===== src/rtl/mat_row_streamer_if.sv =====
// Vector stream bus between the matrix streamer and the complex MAC array.
// The master presents one N-lane complex vector per valid/ready handshake.
interface mat_row_streamer_if #(
  parameter int Width = 8,
  parameter int N     = 4
);
  localparam int IW = $clog2(N);

  logic [N*Width-1:0] OutReal;
  logic [N*Width-1:0] OutImag;
  logic [IW-1:0]      OutIdx;
  logic               OUT_VALID;
  logic               OUT_READY;
  logic               OUT_LAST;

  modport master (
    output OutReal, OutImag, OutIdx, OUT_VALID, OUT_LAST,
    input  OUT_READY
  );

  modport slave (
    input  OutReal, OutImag, OutIdx, OUT_VALID, OUT_LAST,
    output OUT_READY
  );
endinterface


===== src/rtl/mat_row_streamer.sv =====
// Snapshots an NxN complex matrix on START and streams it row- or column-wise,
// one vector per valid/ready transfer.
module mat_row_streamer #(
  parameter int Width = 8,
  parameter int N     = 4
) (
  input  logic                   CLK,
  input  logic                   RST_N,
  input  logic                   START,
  input  logic                   MODE,
  input  logic [N*N*Width-1:0]   MatReal,
  input  logic [N*N*Width-1:0]   MatImag,
  mat_row_streamer_if.master     out,
  output logic                   BUSY,
  output logic                   DONE
);
  localparam int IW = $clog2(N);
  localparam logic [IW-1:0] LAST_IDX = IW'(N - 1);

  localparam logic [0:0] IDLE   = 1'b0;
  localparam logic [0:0] STREAM = 1'b1;

  logic [0:0]           state;
  logic                 mode_q;
  logic [IW-1:0]        idx;
  logic [N*N*Width-1:0] snap_re;
  logic [N*N*Width-1:0] snap_im;
  logic                 done_q;
  logic [N*Width-1:0]   lane_re;
  logic [N*Width-1:0]   lane_im;

  always_ff @(posedge CLK or negedge RST_N) begin
    if (!RST_N) begin
      state   <= IDLE;
      mode_q  <= 1'b0;
      idx     <= '0;
      snap_re <= '0;
      snap_im <= '0;
      done_q  <= 1'b0;
    end else begin
      done_q <= 1'b0;
      case (state)
        IDLE: begin
          if (START) begin
            snap_re <= MatReal;
            snap_im <= MatImag;
            mode_q  <= MODE;
            idx     <= '0;
            state   <= STREAM;
          end
        end
        STREAM: begin
          if (out.OUT_READY) begin
            // idx is left at N-1 on completion so the last vector stays on the bus
            if (idx == LAST_IDX) begin
              state  <= IDLE;
              done_q <= 1'b1;
            end else begin
              idx <= idx + IW'(1);
            end
          end
        end
        default: state <= IDLE;
      endcase
    end
  end

  // Lane k is element (idx,k) in row mode, element (k,idx) in column mode.
  always_comb begin
    lane_re = '0;
    lane_im = '0;
    for (int unsigned k = 0; k < N; k++) begin
      for (int unsigned j = 0; j < N; j++) begin
        if (IW'(j) == idx) begin
          if (mode_q) begin
            lane_re[k*Width +: Width] = snap_re[(k*N + j)*Width +: Width];
            lane_im[k*Width +: Width] = snap_im[(k*N + j)*Width +: Width];
          end else begin
            lane_re[k*Width +: Width] = snap_re[(j*N + k)*Width +: Width];
            lane_im[k*Width +: Width] = snap_im[(j*N + k)*Width +: Width];
          end
        end
      end
    end
  end

  assign out.OutReal   = lane_re;
  assign out.OutImag   = lane_im;
  assign out.OutIdx    = idx;
  assign out.OUT_VALID = (state == STREAM);
  assign out.OUT_LAST  = (state == STREAM) && (idx == LAST_IDX);
  assign BUSY          = (state == STREAM);
  assign DONE          = done_q;
endmodule


===== src/flat_wrapper.sv =====
// flat-port wrapper written by rule: the top's interface ports become plain ports
module mat_row_streamer_flat 
#(
  parameter int Width = 8,
  parameter int N     = 4
)
  (CLK, RST_N, START, MODE, MatReal, MatImag, BUSY, DONE, out_OutReal, out_OutImag, out_OutIdx, out_OUT_VALID, out_OUT_LAST, out_OUT_READY);
  mat_row_streamer_if #(.Width(Width), .N(N)) out_i ();
  input  logic CLK;
  input  logic RST_N;
  input  logic START;
  input  logic MODE;
  input  logic [N*N*Width-1:0] MatReal;
  input  logic [N*N*Width-1:0] MatImag;
  output logic BUSY;
  output logic DONE;
  output wire logic [$bits(out_i.OutReal)-1:0] out_OutReal;
  output wire logic [$bits(out_i.OutImag)-1:0] out_OutImag;
  output wire logic [$bits(out_i.OutIdx)-1:0] out_OutIdx;
  output wire logic [$bits(out_i.OUT_VALID)-1:0] out_OUT_VALID;
  output wire logic [$bits(out_i.OUT_LAST)-1:0] out_OUT_LAST;
  input wire logic [$bits(out_i.OUT_READY)-1:0] out_OUT_READY;
  assign out_OutReal = out_i.OutReal;
  assign out_OutImag = out_i.OutImag;
  assign out_OutIdx = out_i.OutIdx;
  assign out_OUT_VALID = out_i.OUT_VALID;
  assign out_OUT_LAST = out_i.OUT_LAST;
  assign out_i.OUT_READY = out_OUT_READY;
  mat_row_streamer #(.Width(Width), .N(N)) u_core (.CLK(CLK), .RST_N(RST_N), .START(START), .MODE(MODE), .MatReal(MatReal), .MatImag(MatImag), .out(out_i), .BUSY(BUSY), .DONE(DONE));
endmodule

===== config.mk =====
export PLATFORM = asap7
export DESIGN_NAME = mat_row_streamer_flat
export DESIGN_NICKNAME = d
export VERILOG_FILES = /design/src/rtl/mat_row_streamer_if.sv /design/src/rtl/mat_row_streamer.sv /design/src/flat_wrapper.sv
export SDC_FILE = /design/constraint.sdc
export NUM_CORES = 1
export LEC_CHECK = 0
export ABC_CLOCK_PERIOD_IN_PS = 490
export BUFFER_PORTS_ARGS = -buffer_cell BUFx2_ASAP7_75t_R
export CAP_MARGIN = 20
export CELL_PAD_IN_SITES_DETAIL_PLACEMENT = 0
export CELL_PAD_IN_SITES_GLOBAL_PLACEMENT = 1
export CORE_MARGIN = 2
export CORE_UTILIZATION = 29
export CORNER = BC
export CTS_CLUSTER_SIZE = 16
export DETAILED_ROUTE_END_ITERATION = 12
export HOLD_SLACK_MARGIN = 2.0
export PLACE_DENSITY_LB_ADDON = 0.12
export SETUP_SLACK_MARGIN = 40.0
export SLEW_MARGIN = 25
export SYNTH_ARGS = -nofsm -noshare
export SYNTH_HDL_FRONTEND = slang
export SYNTH_SLANG_ARGS = --single-unit

===== constraint.sdc =====
# times in ps, capacitances in fF
create_clock -name CLK -period 490 [get_ports CLK]
set_input_delay 24.5 -clock CLK [delete_from_list [all_inputs] [get_ports CLK]]
set_output_delay 24.5 -clock CLK [all_outputs]
set_load 10 [all_outputs]

===== asap7_excerpts/config.mk =====
# Some lines of asap7/config.mk
# A value set with ?= is a default, which the design's own settings replace.
export DONT_USE_CELLS          = *x1p*_ASAP7* *xp*_ASAP7*
export DONT_USE_CELLS          += SDF* ICG*
export IO_PLACER_H             ?= M4
export IO_PLACER_V             ?= M5
export PLACE_DENSITY ?= 0.60
export MIN_ROUTING_LAYER       ?= M2
export MIN_CLK_ROUTING_LAYER   ?= M4
export MAX_ROUTING_LAYER       ?= M7

===== asap7_excerpts/tech.lef =====
# Some lines of asap7/lef/asap7_tech_1x_201209.lef
LAYER M2
  TYPE ROUTING ;
  DIRECTION HORIZONTAL ;
  WIDTH 0.018 ;
  PITCH 0.045 0.036 ;
END M2
LAYER M3
  TYPE ROUTING ;
  DIRECTION VERTICAL ;
  PITCH 0.036 ;
  WIDTH 0.018 ;
END M3
LAYER M4
  TYPE ROUTING ;
  DIRECTION HORIZONTAL ;
  PITCH 0.048 ;
  WIDTH 0.024 ;
END M4
LAYER M5
  TYPE ROUTING ;
  DIRECTION VERTICAL ;
  PITCH 0.048 ;
  WIDTH 0.024 ;
END M5
LAYER M6
  TYPE ROUTING ;
  DIRECTION HORIZONTAL ;
  PITCH 0.064 ;
  WIDTH 0.032 ;
END M6
LAYER M7
  TYPE ROUTING ;
  DIRECTION VERTICAL ;
  PITCH 0.064 ;
  WIDTH 0.032 ;
  TYPE ROUTING ;
  DIRECTION VERTICAL ;
END M7
# Some lines of asap7/lef/asap7sc7p5t_28_R_1x_220121a.lef
SITE asap7sc7p5t
  CLASS CORE ;
  SIZE 0.054 BY 0.270 ;
END asap7sc7p5t

===== asap7_excerpts/setRC.tcl =====
# Some lines of asap7/setRC.tcl
# Resistance in kohm and capacitance in fF, per um of wire. Final timing uses extracted values instead.
set_layer_rc -layer M2 -resistance 4.62311E-02 -capacitance 1.84542E-01
set_layer_rc -layer M3 -resistance 3.63251E-02 -capacitance 1.53955E-01
set_layer_rc -layer M4 -resistance 2.03083E-02 -capacitance 1.89434E-01
set_layer_rc -layer M5 -resistance 1.93005E-02 -capacitance 1.71593E-01
set_layer_rc -layer M6 -resistance 1.18619E-02 -capacitance 1.76146E-01
set_layer_rc -layer M7 -resistance 1.25311E-02 -capacitance 1.47030E-01
set_wire_rc -signal -resistance 3.23151E-02 -capacitance 1.73323E-01
set_wire_rc -clock -resistance 5.13971E-02 -capacitance 1.44549E-01

===== asap7_excerpts/cells.lib =====
/* Parts of the Liberty data used for synthesis and timing (excerpt, values as in the source).
   Cells: for some kinds of gate, the type with the most total area after synthesis of run 1. Some
   cells of the worst setup path after synthesis of run 1 are included. Some of that path's arcs
   have their delay table, in full. Of an arc's conditions, only those that set its delay on the
   path are kept. The other tables are samples, cut to their first index points. Units and nominal
   conditions, the same in each file, are given once. Other cells, attributes and tables are
   omitted. */
/* asap7/lib/NLDM/asap7sc7p5t_AO_RVT_FF_nldm_211120.lib.gz */
library (asap7sc7p5t_AO_RVT_FF_nldm_211120) {
  delay_model : table_lookup;
  capacitive_load_unit (1,ff);
  leakage_power_unit : "1pW";
  time_unit : "1ps";
  voltage_unit : "1V";
  input_threshold_pct_fall : 50;
  input_threshold_pct_rise : 50;
  nom_temperature : 0;
  nom_voltage : 0.77;
  output_threshold_pct_fall : 50;
  output_threshold_pct_rise : 50;
  slew_lower_threshold_pct_fall : 10;
  slew_lower_threshold_pct_rise : 10;
  slew_upper_threshold_pct_fall : 90;
  slew_upper_threshold_pct_rise : 90;
  operating_conditions (PVT_0P77V_0C) {
    process : 1;
    temperature : 0;
    voltage : 0.77;
  }
  power_lut_template (power_template_7x7_x1) {
    variable_1 : input_transition_time;
    variable_2 : total_output_net_capacitance;
  }
  cell (AO21x1_ASAP7_75t_R) {
    area : 0.08748;
    leakage_power () {
      value : 82.0151;
    }
    pin (Y) {
      direction : output;
      function : "(A1 * A2) + (B)";
      internal_power () {
        related_pin : "B";
        when : "(!A1 * !A2)";
        rise_power (power_template_7x7_x1) {
          index_1 ("5, 10");
          index_2 ("0.72, 1.44");
          values ( \
            "0.124563, 0.130423", \
            "0.118582, 0.123404" \
          );
        }
      }
    }
    pin (A1) {
      direction : input;
      capacitance : 0.620008;
    }
    pin (A2) {
      direction : input;
      capacitance : 0.634173;
    }
    pin (B) {
      direction : input;
      capacitance : 0.634463;
    }
  }
}
/* asap7/lib/NLDM/asap7sc7p5t_INVBUF_RVT_FF_nldm_220122.lib.gz */
library (asap7sc7p5t_INVBUF_RVT_FF_nldm_211120) {
  lu_table_template (delay_template_7x7_x1) {
    variable_1 : input_net_transition;
    variable_2 : total_output_net_capacitance;
  }
  cell (BUFx6f_ASAP7_75t_R) {
    area : 0.1458;
    pin (Y) {
      direction : output;
      function : "A";
      timing () {
        related_pin : "A";
        timing_sense : positive_unate;
        timing_type : combinational;
        cell_rise (delay_template_7x7_x1) {
          index_1 ("5, 10, 20, 40, 80, 160, 320");
          index_2 ("2.88, 5.76, 11.52, 23.04, 46.08, 92.16, 184.32");
          values ( \
            "11.1796, 12.8783, 15.8158, 21.211, 31.6714, 52.4367, 93.878", \
            "12.7552, 14.4453, 17.3573, 22.7503, 33.1754, 54.0266, 95.4381", \
            "15.2904, 17.0001, 19.9247, 25.3504, 35.7968, 56.5456, 97.9057", \
            "18.7636, 20.5212, 23.5191, 28.9429, 39.4394, 60.216, 101.649", \
            "23.2679, 25.1298, 28.2278, 33.6601, 44.03, 64.9119, 106.453", \
            "28.7549, 30.8306, 34.1025, 39.6278, 50.11, 70.8639, 112.367", \
            "34.8474, 37.2272, 40.9109, 46.8083, 57.3144, 77.7961, 119.399" \
          );
        }
      }
    }
    pin (A) {
      direction : input;
      capacitance : 1.33316;
    }
  }
}
/* asap7/lib/NLDM/asap7sc7p5t_OA_RVT_FF_nldm_211120.lib.gz */
library (asap7sc7p5t_OA_RVT_FF_nldm_211120) {
  lu_table_template (delay_template_7x7_x1) {
    variable_1 : input_net_transition;
    variable_2 : total_output_net_capacitance;
  }
  cell (OA211x2_ASAP7_75t_R) {
    area : 0.11664;
    leakage_power () {
      value : 109.87;
    }
    pin (Y) {
      direction : output;
      function : "(A1 * B * C) + (A2 * B * C)";
      timing () {
        related_pin : "B";
        timing_sense : positive_unate;
        timing_type : combinational;
        when : "(A1 * A2 * C)";
        cell_fall (delay_template_7x7_x1) {
          index_1 ("5, 10, 20, 40, 80, 160, 320");
          index_2 ("1.44, 2.88, 5.76, 11.52, 23.04, 46.08, 92.16");
          values ( \
            "25.5709, 28.4498, 33.0229, 40.6906, 54.6497, 81.6411, 135.344", \
            "27.1545, 30.0301, 34.6137, 42.2793, 56.2518, 83.2508, 136.919", \
            "30.2822, 33.1619, 37.7473, 45.4664, 59.4371, 86.4662, 140.152", \
            "37.2423, 40.0897, 44.6696, 52.339, 66.1468, 93.1346, 146.809", \
            "48.6831, 51.7503, 56.5542, 64.3494, 78.3568, 105.297, 158.872", \
            "65.2794, 68.6959, 73.9071, 82.1731, 96.3258, 123.216, 176.919", \
            "90.0987, 93.9446, 99.7867, 108.586, 123.282, 150.49, 204.032" \
          );
        }
      }
    }
    pin (A1) {
      direction : input;
      capacitance : 0.541166;
    }
    pin (A2) {
      direction : input;
      capacitance : 0.570419;
    }
    pin (B) {
      direction : input;
      capacitance : 0.437017;
    }
    pin (C) {
      direction : input;
      capacitance : 0.447261;
    }
  }
}
/* asap7/lib/NLDM/asap7sc7p5t_SEQ_RVT_FF_nldm_220123.lib */
library (asap7sc7p5t_SEQ_RVT_FF_nldm_220123) {
  lu_table_template (delay_template_7x7) {
    variable_1 : input_net_transition;
    variable_2 : total_output_net_capacitance;
  }
  power_lut_template (passive_power_template_7x1) {
    variable_1 : input_transition_time;
  }
  cell (DFFASRHQNx1_ASAP7_75t_R) {
    area : 0.37908;
    leakage_power () {
      value : 190.671;
    }
    pin (QN) {
      direction : output;
      function : "IQN";
      timing () {
        related_pin : "CLK";
        timing_sense : non_unate;
        timing_type : rising_edge;
        cell_rise (delay_template_7x7) {
          index_1 ("5, 10, 20, 40, 80, 160, 320");
          index_2 ("0.72, 1.44, 2.88, 5.76, 11.52, 23.04, 46.08");
          values ( \
            "36.9439, 40.4758, 46.3054, 55.9834, 72.4464, 103.23, 163.707", \
            "38.459, 42.001, 47.8334, 57.5094, 74.0094, 104.727, 165.441", \
            "41.1668, 44.7092, 50.5411, 60.2201, 76.7139, 107.432, 168.159", \
            "45.1073, 48.6359, 54.4694, 64.1477, 80.6348, 111.372, 172.001", \
            "50.24, 53.786, 59.6159, 69.2883, 85.7843, 116.456, 177.253", \
            "56.9003, 60.432, 66.263, 75.9417, 92.3965, 123.158, 183.723", \
            "64.9872, 68.507, 74.3301, 83.9773, 100.474, 131.281, 191.669" \
          );
        }
      }
    }
    pin (CLK) {
      direction : input;
      capacitance : 0.503152;
      internal_power () {
        when : "(!D * !RESETN * !SETN * !QN)";
        rise_power (passive_power_template_7x1) {
          index_1 ("5, 10, 20");
          values ( \
            "0.3345, 0.32966, 0.324972" \
          );
        }
      }
    }
    pin (D) {
      direction : input;
      capacitance : 0.623429;
    }
    pin (RESETN) {
      direction : input;
      capacitance : 0.802909;
    }
    pin (SETN) {
      direction : input;
      capacitance : 1.16446;
    }
    ff (IQN,IQNN) {
      clear : "!SETN";
      clocked_on : "CLK";
      next_state : "!D";
      preset : "!RESETN";
    }
  }
}

Word-level counts from Yosys, hierarchy flattened --
Index checks and enable logic that the tools add are counted. Widths: inputs -> output; s select.
Operators by class: add/sub/neg operators 1, equal/unequal tests 7, multiplexer cells 67, bitwise gates (word level) 1, reduce and logical (&&, ||, !) cells 4
Operators with widths (count):
- $mux 8 | 56
- $mux 1 | 6
- $mux 2 | 3
- $ne 2x2->1 const B | 3
- $eq 2x2->1 const A | 2
- $pmux 2 s2 | 1
- $reduce_and 3->1 | 1
- $add 2x1->2 const B | 1
- $eq 1x2->1 const A | 1
- $eq 2x2->1 const B | 1
- $logic_not 2->1 | 1
- $pmux 1 s2 | 1
- $reduce_and 2->1 | 1
- $logic_and 1x1->1 | 1
- $not 1->1 | 1
Storage, ports and cells: flip-flop bits (word level) 261, logic and storage cells 86

Logic depth before layout (Yosys ltp) --
Gate-level depths: netlist of run 1.
depth in word-level cells 5, mapped depth 7, depth with buffers taken out 4

Worst setup path after synthesis of run 1 --
Ideal clock, no wire load.
kind register -> output, start register u_core.idx[1] (netlist: u_core.out.OutIdx[1]), end output port out_OutImag[2], arrival 183.5 ps, data required time 465.5 ps, slack 282.0 ps, cell stages (with the launch flop) 7, path buffers 2, cells stage by stage DFFASRHQNx1 > BUFx6f > INVx5 > AND2x4 > BUFx3 > OA211x2 > OR4x1
Between the ends: word-level cells in the longest chain between the ends 5, elaborated cells between the ends (all ways) 8, classes of those cells eq/ne: 3; mux: 4; reduce/logical: 1
RTL lines:
- from (decl) | line mat_row_streamer.sv:25 | logic [IW-1:0] idx;
- from (signal assigned) | line mat_row_streamer.sv:59 | idx <= idx + IW'(1);
- $logic_not 2->1 | line mat_row_streamer.sv:74 | if (IW'(j) == idx) begin
- $mux 8 (3 in a row) | line mat_row_streamer.sv:74
- $mux 8 * | line mat_row_streamer.sv:74
- to (decl) | line flat_wrapper.sv:18 | output wire logic [$bits(out_i.OutImag)-1:0] out_OutImag;
Mark *: on every way between the ends. The rest lies on a longest branch, timed or not.

Worst setup path after layout of run 1 --
start register u_core.mode_q, end output port out_OutReal[27]
Between the ends: word-level cells in the longest chain between the ends 5, elaborated cells between the ends (all ways) 7, classes of those cells mux: 7
RTL lines:
- from (decl) | line mat_row_streamer.sv:24 | logic mode_q;
- from (signal assigned) | line mat_row_streamer.sv:35 | mode_q <= 1'b0;
- from (signal assigned) | line mat_row_streamer.sv:47 | mode_q <= MODE;
- $mux 8 | line mat_row_streamer.sv:75 | if (mode_q) begin
- $mux 8 (2 in a row) | line mat_row_streamer.sv:74
- $mux 8 * (2 in a row) | line mat_row_streamer.sv:74
- to (decl) | line flat_wrapper.sv:17 | output wire logic [$bits(out_i.OutReal)-1:0] out_OutReal;
Marked as above.

Use of the excerpt's cells after synthesis of run 1 --
Instances and area:
- DFFASRHQNx1 | count 261, total area 98.940 um^2
- AO21x1 | count 287, total area 25.107 um^2
- OA211x2 | count 133, total area 15.513 um^2
- BUFx6f | count 5, total area 0.729 um^2
- other types (25) | count 907, total area 76.049 um^2
- all cells | count 1593, total area 216.338 um^2

Cell delays on the worst setup path before layout of run 1 --
Ideal clock, no wire load.
Start of the path: kind register -> output, launch clock arrival 0.0 ps
Arc by arc:
- DFFASRHQNx1 | timing arc CLK to QN, edge in and out rise to rise, input transition 0.0 ps, output load 1.33 fF, arc delay 38.4 ps, output arrival 38.4 ps
- BUFx6f | timing arc A to Y, edge in and out rise to rise, input transition 17.7 ps, output load 8.22 fF, arc delay 17.7 ps, output arrival 56.1 ps
- INVx5 | timing arc A to Y, edge in and out rise to fall, input transition 11.8 ps, output load 18.09 fF, arc delay 13.6 ps, output arrival 69.7 ps
- AND2x4 | timing arc A to Y, edge in and out fall to fall, input transition 20.7 ps, output load 3.54 fF, arc delay 20.0 ps, output arrival 89.7 ps
- BUFx3 | timing arc A to Y, edge in and out fall to fall, input transition 8.2 ps, output load 4.30 fF, arc delay 16.1 ps, output arrival 105.8 ps
- OA211x2 | timing arc B to Y, edge in and out fall to fall, input transition 10.5 ps, output load 0.63 fF, arc delay 25.7 ps, output arrival 131.5 ps
- OR4x1 | timing arc D to Y, edge in and out fall to fall, input transition 9.2 ps, output load 10.00 fF, arc delay 52.0 ps, output arrival 183.5 ps
End of the path: arrival 183.5 ps, data required time 465.5 ps, slack 282.0 ps

==> flow_summary.toml, run 1 <==
[status]
status = "finished clean"

[synthesis]
synth_top_cell_area_share_pct = 45.73
synth_area_per_cell_um2 = 0.1358
yosysWarnings = 1
synth_fa_ha_area_share_pct = 0
syn-cell-area_um2 = 216.3
async_flop_share_pct = 100.0
synthTopCellsByArea = "DFFASRHQNx1, AO21x1, OA211x2"
synth_area_leader_cell = "DFFASRHQNx1"
synthXorXnorAreaFrac_pct = 0
synth_comb_area_leader = "simple AND/OR/NAND/NOR gates"
netlist_top_cells_count = "AO21x1, DFFASRHQNx1, NOR2x1, INVx1, NAND2x1"
synth_compound_area_share_pct = 22.87
ys_seq_area_share_pct = 45.73
synthCells = 1593
synth-seq-cells = 261
synth_top_flop_cell = "DFFASRHQNx1"
post-synth-top-count-cell = "AO21x1"
yosys.area_share.simple_pct = 22.95
ys_types = 29

[sta]
setup_slack_ps = 94.57
hold_viol_final = 0
setup_viol = 0
max-slew-margin-rel_pct = 24.71
skew_ps = 8.728
drv_slew = 0
min_period_ps = 395.4
rsz0062_at_grt = "no"
post-route-period-util_pct = 80.70
fin_setup_tns_ps = 0
tightest_slew_ps = 240.9
timing.fmax_mhz = 2529

[power_and_ir_drop]
seqPwrFrac_pct = 27.6
ir_drop_uv = 16350
internal-power_w = 0.003362
p_leak_nw = 167.1
power_w = 0.006339
combPwrFrac_pct = 61.7
p_clk_share_pct = 10.7
p_switching_w = 0.002977
power_density_nw_per_um2 = 19770
p_sw_share_pct = 46.97

[layout]
multiInputGateArea_um2 = 99.29
drive_above_1_share_pct = 48.51
final_nets = 3214
area_growth_syn_to_layout_pct = 48.18
regArea_um2 = 98.94
diodes = 0
fillers = 4174

[setup_path]
critical_path.startpoint = "u_core.mode_q$_DFFE_PN0P_"
crit_arrival_ps = 371
cp.required_ps = 466
startpoint_type = "register"
endpoint_kind = "primary output"
r2r_start = "u_core.BUSY$_DFF_PN0_"
path_max_fanout = 84
crit_type = "register to primary output"

[floorplanning]
die_area_um2 = 980.4
start_util_pct = 29.44
ios = 331
rows = 100
die_y_um = 31.31
die_w_um = 31.31
coreArea_um2 = 734.8

[cts]
clockRootBuffer = "BUFx8"
clkLatencyLatePin_ps = 70
cts_tree = "done"
numCtsBuffers = 20
cts_sinks = 261
htreeDepth = 1
clk_pin_slew_ps = 11
max-clock-path-buffers = 3
cts_setup_buffers = 0
cts_resized = 0

[route]
vias = 21230
m2_length_um = 3195
dr.pass1.iters = 4
viasPerCell = 6.625
highest_layer = "M5"
postRouteAntennaNets = 0
remaining_drc_errors = 0
m3_length_um = 4449
m4WireLength_um = 668
drt-total-wl_um = 8697
drt_iter0_markers = 444
wl_per_cell_um = 2.714

[placement]
port_buffers = 330
gp_congestion = 0.5735
dpl.hpwl_um = 6186
preCtsSetupSlack_ps = 178.4

[grt]
grt_usage_pct = 9.978
grt_remaining_overflow = 0
grt_start_max_net_pins = 121
grt_pass1_vias = 17700
grt_pass1_wl_um = 11800

[flow_run]
maxCapViolations = 0

[worst_hold_path]
hold_class = "input port to asynchronous set/reset pin"
## kinds of logic (layout without fill, tap and decap cells)
kind of cell / after synthesis / in the layout
AND/OR/NAND/NOR: 557 / 557
AO/OA/AOI/OAI: 486 / 486
buffers and inverters: 288 / 1389
flip-flops: 261 / 261
other: 1 / 261
## power by group through the flow
| stage | Combinational [W] | Sequential (W) | Clock [W] |
|---|---|---|---|
| 2_1_floorplan | 0.00291 | 0.00166 | 0 |
| 3_3_place_gp | 0.00349 | 0.00177 | 0 |
| 3_5_place_dp | 0.00349 | 0.00178 | 0 |
| 4_1_cts | 0.00380 | 0.00176 | 0.000691 |
| 5_1_grt | 0.00404 | 0.00178 | 0.000714 |
| 6_report | 0.00391 | 0.00175 | 0.000680 |
## through the flow
stage	instance area, µm²	hold slack [ps]	std cells	util, %
4_1_cts	291.0	-29.43	2806	39.60
6_report	320.6	3.450	3205	43.63
3_3_place_gp	250.1	39.39	2314	34.03
3_5_place_dp	250.1	39.43	2314	34.03
5_1_grt	320.6	2.063	3205	43.63
2_1_floorplan	227.7	7.597	1853	-
## cell type report
class,instances,share of cell area (%)
Tie cell,261,3.561
Sequential cell,261,30.86
Tap cell,251,2.283
Clock inverter,1,0.1092
Inverter,148,2.042
Multi-Input combinational cell,1043,30.97
Clock buffer,22,1.988
Timing Repair Buffer,1218,28.18
## path summary, 6_finish.rpt
kind / endpoint / depth (start not counted) / slack [ps]
max: out_OutReal[27] / 7 / 95
min in group CLK: u_core.snap_im[123]$_DFFE_PN0P_ / 5 / 5
min reg2reg: u_core.snap_im[46]$_DFFE_PN0P_ / 2 / 48
max reg2reg: u_core.snap_im[54]$_DFFE_PN0P_ / 4 / 183
min: u_core.snap_re[1]$_DFFE_PN0P_ / 5 / 3
max in group asynchronous: u_core.snap_re[92]$_DFFE_PN0P_ / 7 / 346
## metal layers
| metal | vias to the layer above | GRT usage (%) |
|---|---|---|
| M2 | 11980 | 21.37 |
| M4 | 224 | 2.586 |
| M1 | 7886 | - |
| M3 | 1143 | 21.71 |
| M6 | 0 | 0 |
| M5 | 0 | 2.647 |
| M7 | - | 0 |
## state kept, by name, indices dropped and copies added (netlist names)
| register | flops |
|---|---|
| u_core.DONE | 1 |
| u_core.snap_re | 128 |
| u_core.snap_im | 128 |
| u_core.BUSY | 1 |
| u_core.out.OutIdx | 2 |
| u_core.mode_q | 1 |
## worst max-delay path, cell delays in order (launching register included)
cell         delay, ps
DFFASRHQNx1         50
BUFx6f              24
BUFx3               57
AND2x2              28
AO21x1              18
OAI22x1             12
OR3x1               18
BUFx2               27
## cells in the final DEF, fill, tap and decap left out
master,n
BUFx2,1195
INVx2,1
TIEHIx1,261
OA211x2,133
CKINVDCx6p67,1
AND2x6,1
OR2x2,2
BUFx5,1
AND3x1,139
OR3x1,34
AO222x2,3
DFFASRHQNx1,261
AND2x4,3
AO32x1,12
NOR2x1,165
OA21x2,12
INVx5,1
AOI221x1,1
NAND2x1,141
AND2x2,31
BUFx3,9
INVx1,146
AO21x1,287
BUFx16f,20
NOR2x2,1
OAI22x1,35
OR4x1,36
AOI21x1,1
BUFx8,3
BUFx6f,12
NAND2x2,4
AO221x1,2
## what timing repair did
item | in CTS | in global routing
endpoints found under the setup margin | 0 | 0
hold buffers | 469 | 397
hold endpoints to repair | 339 | 272
No activity file was read; power rests on OpenSTA's default activity.
==> inputs of run 2 (changes only) <==
--- a/config.mk
+++ b/config.mk
@@ -5,7 +5,7 @@
 export SDC_FILE = /design/constraint.sdc
 export NUM_CORES = 1
 export LEC_CHECK = 0
-export ABC_CLOCK_PERIOD_IN_PS = 490
+export ABC_CLOCK_PERIOD_IN_PS = 380
 export BUFFER_PORTS_ARGS = -buffer_cell BUFx2_ASAP7_75t_R
 export CAP_MARGIN = 20
 export CELL_PAD_IN_SITES_DETAIL_PLACEMENT = 0
==> constraint.sdc (replaced) <==
# times in ps, capacitances in fF
create_clock -name CLK -period 380 [get_ports CLK]
set_input_delay 19 -clock CLK [delete_from_list [all_inputs] [get_ports CLK]]
set_output_delay 19 -clock CLK [all_outputs]
set_load 10 [all_outputs]
==> flow_summary.toml, run 2 (synthesized netlist as in run 1, its figures left out) <==
[status]
status = "finished clean"

[grt]
grt_usage_pct = 10.06
grt_pass1_vias = 17880
grt_pass1_wl_um = 11910
grt_start_max_net_pins = 80
grt_remaining_overflow = 0

[floorplanning]
ios = 331
rows = 100
die_y_um = 31.31
die_area_um2 = 980.4
start_util_pct = 29.44
coreArea_um2 = 734.8
die_w_um = 31.31

[layout]
area_growth_syn_to_layout_pct = 50.98
mostFrequentLayoutCell = "BUFx2"
final_nets = 3295
diodes = 0
drive_above_1_share_pct = 49.90
mostFrequentLayoutCells = "BUFx2, AO21x1, DFFASRHQNx1, TIEHIx1, NOR2x1"
fillers = 4135
multiInputGateArea_um2 = 99.61
regArea_um2 = 98.94

[sta]
fin_worst_hold_slack_ps = 6.335
drv_slew = 0
hold_viol_final = 0
setup_viol = 0
rsz0062_at_grt = "yes"
timing.fmax_mhz = 3000
post-route-period-util_pct = 87.72
fin_setup_tns_ps = 0
max-slew-margin-rel_pct = 50.05
skew_ps = 6.844
min_period_ps = 333.3
tightest_slew_ps = 159.8

[setup_path]
cp.required_ps = 361
path_max_fanout = 47
critical_path.startpoint = "u_core.out.OutIdx[1]$_DFFE_PN0P_"
startpoint_type = "register"
cpPeakStageDelay_ps = 46
crit_type = "register to primary output"
cp_slowest_cell = "DFFASRHQNx1"
endpoint = "out_OutImag[17]"
r2r_start = "u_core.BUSY$_DFF_PN0_"
crit_arrival_ps = 314
path_cells = "BUFx6f -> NOR2x2 -> OA211x2 -> AO21x1 -> OR3x1 -> BUFx2"
r2r_cells = 5
r2r_slack_ps = 130
endpoint_kind = "primary output"
reg2reg_to = "u_core.snap_re[83]$_DFFE_PN0P_"

[placement]
gp_congestion = 0.5828
port_buffers = 330
dpl.hpwl_um = 6277

[cts]
max-clock-path-buffers = 3
clkLatencyLatePin_ps = 69
numCtsBuffers = 20
cts_tree = "done"
htreeDepth = 1
clockRootBuffer = "BUFx8"
clk_pin_slew_ps = 12
cts_sinks = 261

[power_and_ir_drop]
p_switching_w = 0.003867
p_sw_share_pct = 46.90
internal-power_w = 0.004379
power_density_nw_per_um2 = 25250
p_leak_nw = 171.7
combPwrFrac_pct = 62.3
seqPwrFrac_pct = 27.1
p_clk_share_pct = 10.6
ir_drop_uv = 12140

[route]
m2_length_um = 3263
drt-total-wl_um = 8816
m4WireLength_um = 695
viasPerCell = 6.658
wl_per_cell_um = 2.684
highest_layer = "M5"
vias = 21870
m3_length_um = 4498
drt_iter0_markers = 633
dr.pass1.iters = 5
postRouteAntennaNets = 0
remaining_drc_errors = 0

[flow_run]
maxCapViolations = 0

[worst_hold_path]
hold_path_depth = 6
hold_class = "input port to register"
## run 2: critical path: cells and delay by family (launching register included)
kind / cells / cell delay [ps]
and+or+nand+nor: 2 / 60
buffers and inverters: 2 / 56
DFF: 1 / 46
AOI/OAI and AO/OA: 2 / 58
## run 2: worst min path at each step
| stage | from | slack [ps] | to |
|---|---|---|---|
| 2_1_floorplan | RST_N | 2 | u_core.BUSY$_DFF_PN0_ |
| 3_3_place_gp | MatImag[80] | 34 | u_core.snap_im[80]$_DFFE_PN0P_ |
| 3_5_place_dp | MatReal[20] | 34 | u_core.snap_re[20]$_DFFE_PN0P_ |
| 4_1_cts | MatImag[37] | -35 | u_core.snap_im[37]$_DFFE_PN0P_ |
| 5_1_grt | MatImag[62] | 3 | u_core.snap_im[62]$_DFFE_PN0P_ |
| 6_report | MatImag[62] | 6 | u_core.snap_im[62]$_DFFE_PN0P_ |
## run 2: power groups by stage
stage / clock network [W] / registers, W / logic, W
after detailed placement: 0 / 0.00227 / 0.00452
after floorplan: 0 / 0.00214 / 0.00376
final: 0.000874 / 0.00224 / 0.00514
after CTS: 0.000888 / 0.00224 / 0.00498
after global routing: 0.000916 / 0.00227 / 0.00532
after global placement: 0 / 0.00227 / 0.00452
## run 2: final cells by class
cell class                 instances  share of cell area [%]
sequential                       261                   30.29
tap                              251                   2.241
tie                              261                   3.495
inverter                         148                   2.013
clock buffer                      21                   1.928
timing repair buffer            1297                   29.43
clock inverter                     1                 0.09821
multi-input combinational       1045                   30.50
## run 2: timing repair
item / in CTS / in global routing
hold endpoints to repair: 335 / 311
setup endpoints to repair: 56 / 34
gates resized for setup: 3 / 4
hold buffers: 473 / 456
cloned: 0 / 2
pin swaps: 1 / 2
setup buffers: 6 / 0
## run 2: metrics by stage
stage / setup WS, ps / utilization, % / area [µm²] / power (W) / instances
floorplan: 177.5 / - / 227.7 / 0.005895 / 1853
CTS: 29.25 / 39.83 / 292.7 / 0.008111 / 2826
finish: 46.65 / 44.45 / 326.6 / 0.008246 / 3285
global route: 37.29 / 44.45 / 326.6 / 0.008503 / 3285
detailed placement: 90.58 / 34.15 / 250.9 / 0.006794 / 2325
global placement: 90.50 / 34.15 / 250.9 / 0.006793 / 2325
## run 2: per-layer routing
metal  vias up  global-route usage (%)
M1        8049                       -
M2       12430                   21.93
M3        1159                   21.64
M4         230                   2.909
M5           0                   2.271
M6           0                       0
M7           -                       0
